$ cat config.mk
export PLATFORM = asap7
export DESIGN_NAME = multi_cycle_control
export DESIGN_NICKNAME = d
export VERILOG_FILES = /design/src/rtl/multi_cycle_control.sv
export SDC_FILE = /design/constraint.sdc
export NUM_CORES = 1
export LEC_CHECK = 0
export BUFFER_PORTS_ARGS = -buffer_cell BUFx2_ASAP7_75t_R
export CAP_MARGIN = 20
export CELL_PAD_IN_SITES_DETAIL_PLACEMENT = 0
export CELL_PAD_IN_SITES_GLOBAL_PLACEMENT = 2
export CORE_UTILIZATION = 32
export CORNER = BC
export CTS_CLUSTER_SIZE = 25
export DETAILED_ROUTE_END_ITERATION = 6
export PLACE_DENSITY = 0.78
export SETUP_SLACK_MARGIN = 10.0
export SYNTH_ARGS = -nofsm -noshare
export SYNTH_HDL_FRONTEND = slang
export SYNTH_SLANG_ARGS = --single-unit
$ cat constraint.sdc
# times in ps, capacitances in fF
create_clock -name CLK -period 230 [get_ports CLK]
set_input_delay 23 -clock CLK [delete_from_list [all_inputs] [get_ports CLK]]
set_output_delay 23 -clock CLK [all_outputs]
set_load 2 [all_outputs]
$ cat src/rtl/multi_cycle_control.sv
// Multi-cycle control sequencer: steps each instruction through IF/ID/EXE/MEM/WB,
// decodes datapath strobes from the state register and the latched opcode, and counts retirements.
module multi_cycle_control (
  input  logic        CLK,
  input  logic        RST,
  input  logic [5:0]  Opcode,
  input  logic        Zero,
  output logic        PCWre,
  output logic [1:0]  PCSrc,
  output logic        InsMemRW,
  output logic        IRWre,
  output logic        ExtSel,
  output logic        ALUSrcB,
  output logic [2:0]  ALUOp,
  output logic        mRD,
  output logic        mWR,
  output logic        RegWre,
  output logic        RegDst,
  output logic        DBDataSrc,
  output logic [2:0]  State,
  output logic        Halted,
  output logic [15:0] RetireCount
);

  localparam int unsigned OP_W  = 6;
  localparam int unsigned CNT_W = 16;

  localparam logic [OP_W-1:0] OP_ADD  = 6'b000000;
  localparam logic [OP_W-1:0] OP_SUB  = 6'b000001;
  localparam logic [OP_W-1:0] OP_ADDI = 6'b000010;
  localparam logic [OP_W-1:0] OP_OR   = 6'b010000;
  localparam logic [OP_W-1:0] OP_AND  = 6'b010001;
  localparam logic [OP_W-1:0] OP_ORI  = 6'b010010;
  localparam logic [OP_W-1:0] OP_XOR  = 6'b010011;
  localparam logic [OP_W-1:0] OP_SW   = 6'b110000;
  localparam logic [OP_W-1:0] OP_LW   = 6'b110001;
  localparam logic [OP_W-1:0] OP_BEQ  = 6'b110100;
  localparam logic [OP_W-1:0] OP_J    = 6'b111000;
  localparam logic [OP_W-1:0] OP_HALT = 6'b111111;

  localparam logic [CNT_W-1:0] CNT_MAX = '1;

  typedef enum logic [2:0] {
    S_IF     = 3'b000,
    S_ID     = 3'b001,
    S_EXE_LS = 3'b010,
    S_MEM    = 3'b011,
    S_WB_LD  = 3'b100,
    S_EXE_BR = 3'b101,
    S_EXE_AL = 3'b110,
    S_WB_AL  = 3'b111
  } state_t;

  state_t           state_q, state_d;
  logic [OP_W-1:0]  op_q;
  logic             halted_q, halted_d;
  logic [CNT_W-1:0] retire_q;

  logic       is_al, is_rtype, is_lw, is_sw, is_beq, is_j, is_halt;
  logic       dec_src_b, dec_ext;
  logic [2:0] dec_alu_op;
  logic       in_exec;

  // Opcode classification of the latched instruction
  always_comb begin
    is_al      = 1'b0;
    is_rtype   = 1'b0;
    is_lw      = 1'b0;
    is_sw      = 1'b0;
    is_beq     = 1'b0;
    is_j       = 1'b0;
    is_halt    = 1'b0;
    dec_src_b  = 1'b0;
    dec_ext    = 1'b0;
    dec_alu_op = 3'b000;
    case (op_q)
      OP_ADD:  begin is_al = 1'b1; is_rtype = 1'b1; dec_alu_op = 3'b000; end
      OP_SUB:  begin is_al = 1'b1; is_rtype = 1'b1; dec_alu_op = 3'b001; end
      OP_ADDI: begin is_al = 1'b1; dec_src_b = 1'b1; dec_ext = 1'b1; dec_alu_op = 3'b000; end
      OP_OR:   begin is_al = 1'b1; is_rtype = 1'b1; dec_alu_op = 3'b011; end
      OP_AND:  begin is_al = 1'b1; is_rtype = 1'b1; dec_alu_op = 3'b100; end
      OP_ORI:  begin is_al = 1'b1; dec_src_b = 1'b1; dec_alu_op = 3'b011; end
      OP_XOR:  begin is_al = 1'b1; is_rtype = 1'b1; dec_alu_op = 3'b110; end
      OP_SW:   begin is_sw = 1'b1; dec_src_b = 1'b1; dec_ext = 1'b1; end
      OP_LW:   begin is_lw = 1'b1; dec_src_b = 1'b1; dec_ext = 1'b1; end
      OP_BEQ:  begin is_beq = 1'b1; dec_alu_op = 3'b001; end
      OP_J:    is_j = 1'b1;
      OP_HALT: is_halt = 1'b1;
      default: ;
    endcase
  end

  // Next-state logic; halt parks in the ID encoding with the halted flag set
  always_comb begin
    state_d  = state_q;
    halted_d = halted_q;
    if (!halted_q) begin
      case (state_q)
        S_IF:     state_d = S_ID;
        S_ID: begin
          if (is_halt)           halted_d = 1'b1;
          else if (is_al)        state_d  = S_EXE_AL;
          else if (is_beq)       state_d  = S_EXE_BR;
          else if (is_lw | is_sw) state_d = S_EXE_LS;
          else                   state_d  = S_IF;
        end
        S_EXE_AL: state_d = S_WB_AL;
        S_WB_AL:  state_d = S_IF;
        S_EXE_BR: state_d = S_IF;
        S_EXE_LS: state_d = S_MEM;
        S_MEM:    state_d = is_lw ? S_WB_LD : S_IF;
        S_WB_LD:  state_d = S_IF;
        default:  state_d = S_IF;
      endcase
    end
  end

  assign in_exec = (state_q != S_IF) && (state_q != S_ID);

  // Datapath strobes decoded from state and latched opcode
  always_comb begin
    InsMemRW  = (state_q == S_IF);
    IRWre     = (state_q == S_IF);
    ExtSel    = (state_q != S_IF) && dec_ext;
    ALUSrcB   = in_exec && dec_src_b;
    ALUOp     = in_exec ? dec_alu_op : 3'b000;
    mRD       = (state_q == S_MEM) && is_lw;
    mWR       = (state_q == S_MEM) && is_sw;
    RegWre    = (state_q == S_WB_AL) || (state_q == S_WB_LD);
    RegDst    = (state_q == S_WB_AL) && is_rtype;
    DBDataSrc = (state_q == S_WB_LD);
    PCWre     = (state_d == S_IF);
    PCSrc     = 2'b00;
    if (PCWre) begin
      if ((state_q == S_ID) && is_j)       PCSrc = 2'b11;
      else if ((state_q == S_EXE_BR) && Zero) PCSrc = 2'b01;
    end
  end

  assign State       = state_q;
  assign Halted      = halted_q;
  assign RetireCount = retire_q;

  always_ff @(posedge CLK or negedge RST) begin
    if (!RST) begin
      state_q  <= S_IF;
      op_q     <= '0;
      halted_q <= 1'b0;
      retire_q <= '0;
    end else begin
      state_q  <= state_d;
      halted_q <= halted_d;
      if (state_q == S_IF) op_q <= Opcode;
      if (PCWre && (retire_q != CNT_MAX)) retire_q <= retire_q + CNT_W'(1);
    end
  end

endmodule

; After elaboration in Yosys (flattened, before gate mapping)
; Cells that the tools add are included.
[classes]
add_sub_neg = 1
eq_ne = 20
mux = 24
bitwise_logic = 1
n_reduce_logical = 21
[op_table]
columns = op, count
row1 = $eq 6x6->1 const B, 5
row2 = $eq 6x5->1 const B, 4
row3 = $mux 3, 6
row4 = $pmux 3 s6, 1
row5 = $add 16x1->16 const B, 1
row6 = $ne 16x16->1 const B, 1
row7 = $mux 1, 13
row8 = $eq 3x3->1 const B, 4
row9 = $pmux 3 s4, 1
row10 = $logic_and 1x1->1, 9
row11 = $reduce_or 7->1, 1
row12 = $eq 3x2->1 const B, 2
row13 = $eq 6x1->1 const B, 1
row14 = $eq 6x2->1 const B, 1
row15 = $logic_not 3->1, 2
row16 = $logic_not 6->1, 1
row17 = $mux 2, 3
row18 = $reduce_or 3->1, 2
row19 = $reduce_or 5->1, 1
row20 = $reduce_or 2->1, 2
row21 = $reduce_or 4->1, 1
row22 = $eq 3x1->1 const B, 1
row23 = $ne 3x1->1 const B, 1
row24 = $reduce_bool 3->1, 1
row25 = other kinds (2), 2
[totals]
ff_bits = 26
in_bits = 9
out_inout_bits = 35
wordCells = 71

; Logic depth before layout (Yosys ltp)
; Gate-level depths: netlist (run 1).
[logic_depth]
ltp_word = 11
depth_mapped = 9
mapped_depth_nobuf = 6

; Worst setup path after synthesis (run 1)
; No wires, ideal clock.
[synth_path]
path_type = reg-to-output
from = register op_q[4]
to = output port PCSrc[0]
arrival_ps = 226.0
required_time_ps = 207.0
setup_slack_ps = -19.0
path_stages_with_launch = 9
n_path_buf = 2
path_cell_list = DFFASRHQNx1 -> INVx1 -> OA31x2 -> OA211x2 -> OR2x2 -> BUFx2 -> BUFx3 -> NOR2x1 -> AND4x1
[synth_via]
word_cells_on_any_way = 31
classes_between = eq/ne (11) / mux (15) / bitwise (1) / reduce/logical (4)
[synth_lines]
columns = element, line
row1 = start: declaration, 55  ; logic [OP_W-1:0] op_q;
row2 = start signal: assignment, 153  ; if (state_q == S_IF) op_q <= Opcode;
row3 = $eq 6x5->1 (tied with other cells), 76  ; case (op_q)
row4 = $reduce_or 7->1 (no source line) or $mux 1 (tied branches), -
row5 = $mux 1 or $mux 3 (tied branches), "76, 103"
row6 = $mux 3, 102  ; else if (is_al) state_d = S_EXE_AL;
row7 = $mux 3, 101  ; if (is_halt) halted_d = 1'b1;
row8 = $pmux 3 s6 *, 98  ; case (state_q)
row9 = $mux 3 *, 97  ; if (!halted_q) begin
row10 = net state_d[2], 54  ; state_t state_q, state_d;
row11 = $logic_not 3->1 *, 132  ; PCWre = (state_d == S_IF);
row12 = net PCWre, 8  ; output logic PCWre,
row13 = $mux 2 *, 134  ; if (PCWre) begin
row14 = end: declaration, 9  ; output logic [1:0] PCSrc,
; Mark *: on every way through the listed nets, which the timed path passes. The rest lies on a longest branch.

; Worst setup path in the final report (run 1)
[layout_path]
from = register op_q[4]
to = output port PCSrc[0]
[layout_via]
word_cells_on_any_way = 31
classes_between = eq/ne (11) / mux (15) / bitwise (1) / reduce/logical (4)
[layout_lines]
columns = element, line
row1 = $eq 6x5->1 (tied with other cells), 76
row2 = $reduce_or 7->1 (no source line) or $mux 1 (tied branches), -
row3 = $mux 1 or $mux 3 (tied branches), "76, 103"
row4 = $mux 3, 102
row5 = $mux 3 *, 101
row6 = $pmux 3 s6 *, 98
row7 = $mux 3 *, 97
row8 = net state_d[0], 54
row9 = $logic_not 3->1 *, 132
row10 = $mux 2 *, 134
; Marked as above.

==> results of run 1 <==
[cell type report]
class                           instances  area [um2]  share of cell area
Clock buffer                            3       0.219             0.00617
Inverter                               26        1.21              0.0341
Tie cell                               26        1.14              0.0321
Tap cell                               64        1.87              0.0526
Clock inverter                          1      0.0729             0.00206
Timing Repair Buffer                   90        8.06               0.227
Sequential cell                        26        9.86               0.278
Multi-Input combinational cell        116        13.0               0.368
[sequential cells by signal, indices dropped and copies added (netlist names)]
signal and count:
State 3, Halted 1, RetireCount 16, op_q 6
[through the flow]
step           setup WS [ps]  instances
6_report               -38.0        352
5_1_grt                -46.3        352
4_1_cts                -39.2        343
3_5_place_dp           -7.83        328
3_3_place_gp           -4.91        328
2_1_floorplan          -3.64        208
[routing by layer]
metal / vias to the layer above / track usage
M7: - / 0
M6: 0 / 0
M5: 0 / 0.0167
M4: 28 / 0.0164
M3: 82 / 0.118
M2: 1095 / 0.118
M1: 795 / -
[power by group through the flow]
stage          logic [W]  clock network [W]  registers [W]
6_report        0.000942          0.0000740       0.000274
5_1_grt         0.000982          0.0000796       0.000279
4_1_cts         0.000815          0.0000765       0.000274
3_5_place_dp    0.000743                  0       0.000279
3_3_place_gp    0.000742                  0       0.000279
2_1_floorplan   0.000611                  0       0.000272
[kinds of logic (layout without fill, tap and decap cells)]
family                    after synthesis  in the layout
and+or+nand+nor                        78             78
DFF                                    26             26
buffers and inverters                  40            120
xor gates and xnor gates               14             14
AOI/OAI and AO/OA                      24             24
other                                   1             26
[worst max path at each step]
stage,start,endpoint
6_report,op_q[4],PCSrc[0]
5_1_grt,op_q[4],PCSrc[0]
4_1_cts,op_q[4],PCSrc[0]
3_5_place_dp,op_q[2],RetireCount[2]
3_3_place_gp,op_q[2],RetireCount[2]
2_1_floorplan,op_q[4],PCSrc[0]
[worst register-to-register path, stage delays in order (launching register included)]
cell,delay [ps]
DFFASRHQNx1,58
NOR3x2,15
OA211x2,29
OA211x2,24
AO221x1,25
BUFx6f,14
BUFx3,15
BUFx12f,14
OR5x1,33
XNOR2x2,21
[cells in the final DEF, fill, tap and decap left out, drive strengths merged]
cell / netlist / final
BUF: 14 / 93
INV: 26 / 27
DFFASRHQN: 26 / 26
TIEHI: 1 / 26
XNOR2: 14 / 14
AO21: 13 / 13
AND2: 13 / 13
OR3: 12 / 12
AND3: 12 / 12
OR4: 11 / 11
NOR2: 7 / 7
AND4: 5 / 5
OR5: 5 / 5
OR2: 5 / 5
OA211: 4 / 4
NAND2: 3 / 3
OA21: 3 / 3
NOR3: 3 / 3
AND5: 2 / 2
AO22: 1 / 1
OA31: 1 / 1
AO32: 1 / 1
AO221: 1 / 1
[timing repair]
action	CTS	global route
cloned	0	1
hold buffers	3	0
setup buffers	8	8
endpoints found under the hold margin	28	0
pin swaps	4	8
gates resized for setup	18	14
setup endpoints to repair	24	24
==> key figures, run 1 <==
Worst setup path
  • Setup crit end kind: output port
  • Startpoint Class: flop
  • Cell Chain, Critical Path: NOR3x2 -> OA211x2 -> OA211x2 -> AO221x1 -> BUFx6f -> NOR2x2 -> AND4x1 -> BUFx3
  • CP max FO: 3
  • Crit. path cell count: 8
  • R2r endpoint: RetireCount[12]
  • CP max stage delay: 58 ps
  • Worst Path Buf+Inv: 2
  • Crit path arrival time: 245 ps
  • Critical path type: reg2out
  • Reg2reg setup slack: -28 ps
  • Required time of the critical path: ~210 ps
  • Reg2Reg Depth: 9
  • Most repeated library cell on the critical path: OA211x2
  • Critical-path top delay cell: DFFASRHQNx1
  • CP top delay family: compound AO/OA/AOI/OAI gates
  • R2r startpoint: op_q[4]

Pwr
  • Design Power: 0.00129 W
  • Comb power frac: 0.730
  • Clock share of power: 0.057
  • Net Sw Frac: 0.410
  • Int Pwr: approximately 0.00076 W
  • Switch Pwr: 0.000529 W
  • Power per cell area: 36400 nW/um2
  • Worst IR drop on VDD: 0.00681 V
  • Leak Pwr: 20.3 nW
  • Sequential share of power: 0.213

Synth
  • Area share of and/or/nand/nor cells after synthesis: 0.302
  • Most area-hungry cell type in the Yosys netlist: DFFASRHQNx1
  • Seq/Total Area, Yosys: 0.391
  • Post-synthesis xor/xnor area fraction: 0.0932
  • Post-synthesis compound-gate area fraction: 0.100
  • Ys flop type: DFFASRHQNx1
  • Synthesized cell area: 25.2 um2
  • FF+latch count, synth: 26
  • Mapped Cells: 183
  • Fraction of registers with async set or reset after synthesis: 1.00
  • Warnings from Yosys: 1
  • Proportion of netlist area held by the largest area contributor: 0.391
  • Distinct cells, synth: 31
  • Adder-cell share of the synthesized area: 0
  • Top cells by area, synth: DFFASRHQNx1 39%, XNOR2x1 4.9%, AND2x2 4.5%
  • Count leader, synth: DFFASRHQNx1
  • Mapped Avg Cell Area: 0.138 um2
  • Synth cell count leaders: 26 x DFFASRHQNx1, 23 x INVx1, 13 x AND2x2, 13 x AO21x1
  • Largest family of logic cells by synthesized area: simple AND/OR/NAND/NOR gates

Global routing
  • Global-route wire length before repair: just under 900 um
  • Total gr overflow: 0
  • Vias in the first global route: 1941
  • Largest net degree at the start of global routing: 27
  • Total track usage: 0.0555

Place
  • Post-DP HPWL: 399 um
  • IO buf count: 43
  • Cell Area, Placed: 32.2 um2
  • GP Congestion: 0.531

Finish
  • Antenna cells: 0
  • Post-layout util: 0.466
  • Syn-to-layout area delta: 40.8%
  • Layout cell share with drive strength beyond 1: 0.476
  • FILL cells: 437
  • Fin area: 35.5 um2
  • Fin nets: 298

Timing
  • Final critical-path share of the clock period: 1.17
  • Setup violators final: 20
  • Fmax: 3730 MHz
  • Final Hold Viols: 0
  • Final Worst Setup Slack: -38.0 ps
  • Hold slack: 1.11 ps
  • Setup TNS: -397 ps
  • Min Tclk post-route: between 200 and 300 ps
  • Rel. slew slack: 0.734
  • Slew Limit Fails: 0
  • Final Skew: 6.09 ps
  • Slew @ Worst Pin: 85.0 ps
  • Unrepaired setup endpoints after global routing: yes

Clocking
  • Num CTS Buffers: 3
  • H-Tree Depth: 1
  • CTS tree: built
  • Clock buffer depth: 2
  • Root Buffer: BUFx2
  • Clock Latency Late Sink: 40 ps
  • Clock-pin slew of the registers on the worst-case setup and hold paths: 36 ps
  • CTS Sinks: 26

Floorplan
  • Die area: approximately 120 um2
  • Initial Utilization: 0.331
  • Ports: 44
  • DIE HEIGHT: between 10 and 15 um
  • Core box area: 76.0 um2
  • Die Wd: 10.9 um
  • Num rows: 32

Route
  • Via count: 2000
  • M4 routed WL: 29 um
  • WL/cell: approximately 1.5 um
  • DR iter-0 viols: 54
  • DRC: 0
  • WL M3: 282 um
  • M2 WL: between 200 and 250 um
  • TritonRoute pass-1 iters: 2
  • Top layer in use: M5
  • Post-route ant nets: 0
  • Total wire length: around 530 um
  • Via density: 5.68

Status
  • Failing checks: negative setup slack
  • Outcome: complete, but fails checks

Min path
  • Worst Hold Class: in2async

Run
  • Max Cap Violations: 0
(Power assumes the default switching activity.)
==> run 2, diff against run 1 <==
--- a/config.mk
+++ b/config.mk
@@ -7,12 +7,13 @@
 export LEC_CHECK = 0
 export BUFFER_PORTS_ARGS = -buffer_cell BUFx2_ASAP7_75t_R
 export CAP_MARGIN = 20
-export CELL_PAD_IN_SITES_DETAIL_PLACEMENT = 0
+export CELL_PAD_IN_SITES_DETAIL_PLACEMENT = 1
 export CELL_PAD_IN_SITES_GLOBAL_PLACEMENT = 2
 export CORE_UTILIZATION = 32
 export CORNER = BC
 export CTS_CLUSTER_SIZE = 25
 export DETAILED_ROUTE_END_ITERATION = 6
+export HOLD_SLACK_MARGIN = 2.0
 export PLACE_DENSITY = 0.78
 export SETUP_SLACK_MARGIN = 10.0
 export SYNTH_ARGS = -nofsm -noshare
==> run 2 against run 1 <==
The flow still finishes with violations (negative setup slack). Cell area shrank 2.1%. Non-clock buffer count shrank 5. Core utilization shrank 0.96 points. Flip-flop and latch count is the same. Routed wire length grew 6.6%. Sequential share of layout area grew 0.58 points.
==> key figures, run 2 (synthesized netlist as in run 1, its figures left out) <==
Pwr
  • Design Power: 0.00126 W (-2.3%)
  • Sequential share of power: 0.218 (+0.005)
  • Clock share of power: 0.060 (+0.003)
  • Comb power frac: 0.722 (-0.008)
  • Int Pwr: 0.000738 W (-3.2%)
  • Worst IR drop on VDD: 0.00645 V (-5.3%)
  • Switch Pwr: 0.000523 W (-1.1%)
  • Net Sw Frac: 0.415 (+0.00516)
  • Leak Pwr: 19.7 nW (-3.1%)
  • Power per cell area: 36300 nW/um2 (-0.25%)

Worst setup path
  • Critical path type: reg2out
  • Worst Path Buf+Inv: 2 (unchanged)
  • Cell Chain, Critical Path: NOR3x2 -> OA211x2 -> OA211x2 -> AO221x1 -> BUFx6f -> NOR2x2 -> AND4x1 -> BUFx3
  • Required time of the critical path: 207 ps (about the same)
  • Most repeated library cell on the critical path: OA211x2
  • Setup crit end kind: output port
  • CP max stage delay: 60 ps (+2 ps)
  • CP top delay family: compound AO/OA/AOI/OAI gates
  • Critical-path top delay cell: DFFASRHQNx1
  • CP max FO: 3 (unchanged)
  • Crit path arrival time: 249 ps (+4 ps)
  • Startpoint Class: flop

Finish
  • Fin nets: 293 (-1.7%)
  • Antenna cells: 0 (unchanged)
  • Commonest non-fill, non-tap cell in the layout: BUFx2
  • Post-layout util: 0.457 (-0.00959)
  • Most frequent cells in the layout: 40 x BUFx2, 38 x BUFx3, 26 x DFFASRHQNx1, 26 x TIEHIx1, 21 x INVx1
  • Layout cell share with drive strength beyond 1: 0.459 (-0.0163)
  • Finished Layout Cells: 347 (-1.4%)
  • Max reg flops: 16 (unchanged)
  • Syn-to-layout area delta: 37.9%

Min path
  • Worst Hold Class: in2async

Place
  • GP Congestion: 0.531 (unchanged)
  • Placed Cells: 328 (unchanged)
  • IO buf count: 43 (unchanged)
  • Post-DP HPWL: 428 um (+7.2%)

Floorplan
  • DIE HEIGHT: 10.9 um (unchanged)
  • Die Wd: 10.9 um (unchanged)
  • Die area: 118 um2 (unchanged)
  • Core box area: 76.0 um2 (unchanged)
  • Ports: 44 (unchanged)
  • Initial Utilization: 0.331 (unchanged)
  • Num rows: 32 (unchanged)

Timing
  • Final critical-path share of the clock period: 1.18 (+0.0191)
  • Final Hold Viols: 0 (unchanged)
  • Setup violators final: 20 (unchanged)
  • Rel. slew slack: 0.739 (+0.00462)
  • Unrepaired setup endpoints after global routing: yes
  • Hold slack: 1.96 ps (+0.850 ps)
  • Slew @ Worst Pin: 83.6 ps (-1.48 ps)
  • Fmax: 3670 MHz (-1.6%)
  • Slew Limit Fails: 0 (unchanged)
  • Min Tclk post-route: 272 ps (+4.39 ps)
  • Final Skew: 4.60 ps (-1.50 ps)
  • Setup TNS: -463 ps (-66.4 ps)
  • Final Worst Setup Slack: -42.4 ps (-4.39 ps)

Clocking
  • Num CTS Buffers: 3 (unchanged)
  • Clock-pin slew of the registers on the worst-case setup and hold paths: 36 ps (about the same)
  • Clock Latency Late Sink: 39 ps (about the same)
  • CTS Sinks: 26 (unchanged)
  • H-Tree Depth: 1 (unchanged)
  • CTS tree: built
  • Clock buffer depth: 2 (unchanged)
  • Root Buffer: BUFx2

Status
  • Outcome: complete, but fails checks
  • Failing checks: negative setup slack

Route
  • DR iter-0 viols: 56 (+3.7%)
  • WL/cell: 1.64 um (+8.1%)
  • TritonRoute pass-1 iters: 2 (unchanged)
  • Via density: 5.79 (+1.9%)
  • DRC: 0 (unchanged)
  • Via count: 2010 (+0.50%)
  • Post-route ant nets: 0 (unchanged)
  • Total wire length: 569 um (+6.6%)

Global routing
  • Largest net degree at the start of global routing: 27 (unchanged)
  • Total track usage: 0.0592 (+0.00371)
  • Vias in the first global route: 2015 (+3.8%)
  • Global-route wire length before repair: 932 um (+5.9%)
  • Total gr overflow: 0 (unchanged)

Run
  • Max Cap Violations: 0 (unchanged)
run 2: cell count changes in the layout (fill, tap and decap cells not counted):
cell / previous run / this run
AND5x1: 1 / 2
AND5x2: 1 / 0
BUFx4f: 0 / 1
BUFx6f: 9 / 8
NOR2x1: 5 / 6
NOR2x2: 2 / 1
BUFx3: 45 / 38
BUFx2: 38 / 40
run 2: timing repair:
action	CTS	global route
endpoints found under the setup margin	24	25
gates resized for setup	23	5
gates cloned	1	0
hold buffers	3	0
endpoints found under the hold margin	28	0
setup buffers	10	1
pin swaps	8	0
run 2: per-stage QoR:
step / setup WS (ps) / cell area (um2)
6_report: -42.4 / 34.7
5_1_grt: -49.9 / 34.7
4_1_cts: -44.0 / 34.5
3_5_place_dp: -8.02 / 32.2
3_3_place_gp: -4.91 / 32.2
2_1_floorplan: -3.64 / 26.4
run 2: final timing paths:
kind	start	end	slack, ps	cells after the start
max in group asynchronous	RST	op_q[1]	206	2
min in group CLK	Opcode[3]	op_q[3]	5	3
max reg2reg	op_q[4]	RetireCount[12]	-32	9
min	RST	RetireCount[7]	2	2
max	op_q[4]	PCSrc[0]	-42	8
min reg2reg	RetireCount[4]	RetireCount[4]	46	2
run 2: layout make-up:
| class | instances | area [um2] |
|---|---|---|
| Multi-Input combinational cell | 116 | 12.8 |
| Clock inverter | 1 | 0.0729 |
| Tie cell | 26 | 1.14 |
| Sequential cell | 26 | 9.86 |
| Timing Repair Buffer | 85 | 7.57 |
| Inverter | 26 | 1.21 |
| Fill cell | 545 | 41.3 |
| Clock buffer | 3 | 0.219 |
| Tap cell | 64 | 1.87 |
run 2: worst register-to-register path: stages, from the launching register on:
cell and delay, ps:
DFFASRHQNx1 60, NOR3x2 15, OA211x2 31, OA211x2 23, AO221x1 25, BUFx6f 14, BUFx3 16, BUFx12f 14
OR5x1 32, XNOR2x2 22
run 2: routing by layer:
metal  track usage  vias to the layer above  share of wire  wire length [um]
M6               0                        0              0                 0
M3           0.128                       91           0.52               294
M4          0.0157                       30          0.053                30
M5          0.0181                        0          0.037                21
M2           0.124                     1105           0.39               221
M1               -                      784              -                 -
M7               0                        -              0                 0
run 2: power by group through the flow:
stage	logic [W]	registers (W)	clock network, W
finish	0.000910	0.000275	0.0000761
detailed placement	0.000747	0.000279	0
global placement	0.000742	0.000279	0
floorplan	0.000611	0.000272	0
CTS	0.000888	0.000275	0.0000781
global route	0.000946	0.000280	0.0000821
==> run 3, diff against run 2 <==
--- a/config.mk
+++ b/config.mk
@@ -5,11 +5,12 @@
 export SDC_FILE = /design/constraint.sdc
 export NUM_CORES = 1
 export LEC_CHECK = 0
+export ABC_AREA = 1
 export BUFFER_PORTS_ARGS = -buffer_cell BUFx2_ASAP7_75t_R
 export CAP_MARGIN = 20
 export CELL_PAD_IN_SITES_DETAIL_PLACEMENT = 1
 export CELL_PAD_IN_SITES_GLOBAL_PLACEMENT = 2
-export CORE_UTILIZATION = 32
+export CORE_UTILIZATION = 33
 export CORNER = BC
 export CTS_CLUSTER_SIZE = 25
 export DETAILED_ROUTE_END_ITERATION = 6
==> run 3 against run 2 <==
The flow still finishes with violations (negative setup slack). Sequential power fell by 2%. Via count up 7.6%. Routed wire length is 5.3% higher. Cell area rose by 14%. Highest routed layer unchanged.
==> key figures, run 3 <==
Floorplan
  • Die area: 131 um2 (+11%)
  • Ports: 44 (unchanged)
  • DIE HEIGHT: 11.4 um (+5.2%)
  • Die Wd: 11.4 um (+5.2%)
  • Num rows: 34 (+6.3%)
  • Core box area: 86.3 um2 (+13%)
  • Initial Utilization: 0.341 (+0.00984)

Clocking
  • H-Tree Depth: 1 (unchanged)
  • Clock-pin slew of the registers on the worst-case setup and hold paths: 33 ps (-3 ps)
  • Clock Latency Late Sink: 38 ps (about the same)
  • CTS Sinks: 26 (unchanged)
  • Root Buffer: BUFx2
  • Clock buffer depth: 2 (unchanged)
  • CTS tree: built
  • Num CTS Buffers: 3 (unchanged)

Finish
  • Most frequent cells in the layout: 45 x BUFx2, 38 x BUFx3, 31 x OAI21x1, 28 x INVx1
  • Antenna cells: 0 (unchanged)
  • Fin nets: 328 (+12%)
  • Max reg flops: 16 (unchanged)
  • Commonest non-fill, non-tap cell in the layout: BUFx2
  • Syn-to-layout area delta: 34.9%
  • Fin area: 39.7 um2 (+14%)
  • Layout cell share with drive strength beyond 1: 0.450 (-0.00968)

Worst setup path
  • Startpoint Class: flop
  • Setup crit end kind: output port
  • CP max stage delay: 61 ps (about the same)
  • Crit path arrival time: 236 ps (-14 ps)
  • Reg2Reg Depth: 12 (+3)
  • Cell Chain, Critical Path: OR3x1 -> OR2x2 -> NAND2x2 -> OAI21x1 -> AOI21x1 -> NAND2x2 -> INVx8 -> OA21x2 -> BUFx3
  • Reg2reg setup slack: -13 ps (+20 ps)
  • Critical-path top delay cell: DFFASRHQNx1
  • R2r endpoint: RetireCount[0]
  • Most repeated library cell on the critical path: NAND2x2
  • R2r startpoint: op_q[5]
  • Critical path type: reg2out
  • Required time of the critical path: 207 ps (about the same)
  • CP max FO: 5 (+2)

Place
  • Pre-CTS WS: 1.30 ps (+9.33 ps)
  • Cell Area, Placed: 36.5 um2 (+13%)
  • IO buf count: 43 (unchanged)
  • GP Congestion: 0.506 (-4.6%)
  • Post-DP HPWL: 460 um (+7.6%)

Synth
  • Distinct cells, synth: 34 (+9.7%)
  • Warnings from Yosys: 1 (unchanged)
  • Count leader, synth: OAI21x1
  • Synth cell count leaders: 31 x OAI21x1, 29 x INVx1, 26 x DFFASRHQNx1, 19 x NOR2x1
  • Seq/Total Area, Yosys: 0.335 (-0.0563)
  • Mapped Cells: 211 (+15%)
  • Ys flop type: DFFASRHQNx1
  • Proportion of netlist area held by the largest area contributor: 0.335 (-0.0563)
  • FF+latch count, synth: 26 (unchanged)
  • Top cells by area, synth: DFFASRHQNx1 34%, OAI21x1 12%, XOR2x2 6.0%
  • Synthesized cell area: 29.4 um2 (+17%)
  • Mapped Avg Cell Area: 0.139 um2 (+1.3%)
  • Most area-hungry cell type in the Yosys netlist: DFFASRHQNx1
  • Fraction of registers with async set or reset after synthesis: 1.00 (unchanged)

Timing
  • Final Skew: 4.53 ps (-0.0721 ps)
  • Unrepaired setup endpoints after global routing: yes
  • Hold slack: 3.47 ps (+1.51 ps)
  • Min Tclk post-route: 259 ps (-13.7 ps)
  • Slew @ Worst Pin: 91.0 ps (+7.44 ps)
  • Final critical-path share of the clock period: 1.12 (-0.0595)
  • Final Hold Viols: 0 (unchanged)
  • Rel. slew slack: 0.716 (-0.0232)
  • Setup violators final: 18 (-10%)
  • Final Worst Setup Slack: -28.7 ps (+13.7 ps)
  • Slew Limit Fails: 0 (unchanged)
  • Fmax: 3860 MHz (+5.3%)

Global routing
  • Global-route wire length before repair: 981 um (+5.3%)
  • Vias in the first global route: 2096 (+4.0%)
  • Total track usage: 0.0559 (-0.00330)
  • Largest net degree at the start of global routing: 27 (unchanged)
  • Total gr overflow: 0 (unchanged)

Route
  • Via density: 5.60 (-3.3%)
  • TritonRoute pass-1 iters: 3 (+1)
  • M4 routed WL: 25 um (-17%)
  • WL/cell: 1.55 um (-5.4%)
  • WL M3: 307 um (+4.4%)
  • Total wire length: 599 um (+5.3%)
  • M2 WL: 246 um (+11%)
  • DRC: 0 (unchanged)
  • Post-route ant nets: 0 (unchanged)
  • DR iter-0 viols: 40 (-29%)
  • Via count: 2162 (+7.6%)

Status
  • Failing checks: negative setup slack
  • Outcome: complete, but fails checks

Min path
  • Worst Hold Class: in2async

Pwr
  • Worst IR drop on VDD: 0.00806 V (+25%)
  • Power per cell area: 38300 nW/um2 (+5.5%)
  • Leak Pwr: 22.4 nW (+14%)
  • Design Power: 0.00152 W (+20%)

Run
  • Max Cap Violations: 0 (unchanged)
## run 3: changes by cell type after synthesis, sizes merged, moves of 11 or more
cell   delta
XNOR2    -13
XOR2     +11
OR3      -11
OR4      -11
NAND2    +12
NOR2     +17
OAI21    +31
## run 3: area by class of cell
cell class,instances,area (um2)
flip-flops and latches,26,9.86
fillers,593,46.6
tie cells,26,1.14
clock buffers,4,0.394
well taps,68,1.98
multi-input cells,139,16.9
inverters,36,1.79
repair buffers,87,7.64
## run 3: where the power goes
part | total, W | internal [W] | switching, W | leakage (nW)
Clock | 0.0000893 | 0.0000375 | 0.0000518 | 0.283
Sequential | 0.000270 | 0.000208 | 0.0000627 | 2.78
Combinational | 0.00116 | 0.000541 | 0.000618 | 19.4
## run 3: stage by stage
stage / util / setup TNS [ps] / cells
CTS: 0.448 / -168 / 379
global placement: 0.423 / 0 / 360
finish: 0.460 / -231 / 386
floorplan: - / -14.5 / 236
detailed placement: 0.423 / 0 / 360
global route: 0.460 / -416 / 386
## run 3: logic make-up (layout without fill, tap and decap cells)
family	after synthesis	count (layout)	synth area share
flip-flops	26	26	0.335
AND/OR/NAND/NOR	70	71	0.283
other	1	26	0.00149
AO/OA/AOI/OAI	56	56	0.211
XOR/XNOR	12	12	0.0654
buffers and inverters	46	127	0.104
## run 3: worst max path at each step
| stage | start | end | slack [ps] | cells after the start |
|---|---|---|---|---|
| after floorplan | op_q[2] | RetireCount[10] | -1 | 11 |
| after global placement | op_q[0] | RetireCount[5] | 5 | 9 |
| after detailed placement | op_q[0] | RetireCount[1] | 1 | 9 |
| after CTS | op_q[2] | PCSrc[0] | -35 | 9 |
| after global routing | op_q[5] | PCSrc[0] | -39 | 10 |
| final | op_q[1] | PCSrc[0] | -29 | 9 |
## run 3: layer usage
| metal | share of wire | GRT usage | up-vias |
|---|---|---|---|
| M1 | - | - | 862 |
| M2 | 0.41 | 0.126 | 1199 |
| M3 | 0.51 | 0.116 | 74 |
| M4 | 0.042 | 0.0144 | 27 |
| M5 | 0.032 | 0.0146 | 0 |
| M6 | 0 | 0 | 0 |
| M7 | 0 | 0 | - |
## run 3: critical path, delay by kind of cell, from the launching register on
family / cells / cell delay, ps
buf+inv: 2 / 20
compound gates: 3 / 41
flops: 1 / 61
simple gates: 4 / 74
## run 3: repair_timing
| action | CTS | global route |
|---|---|---|
| hold buffers | 7 | 0 |
| setup buffers | 7 | 8 |
| cloned | 2 | 0 |
| pin swaps | 16 | 9 |
| gates resized for setup | 12 | 11 |
| endpoints found under the hold margin | 32 | 0 |
| endpoints found under the setup margin | 22 | 24 |
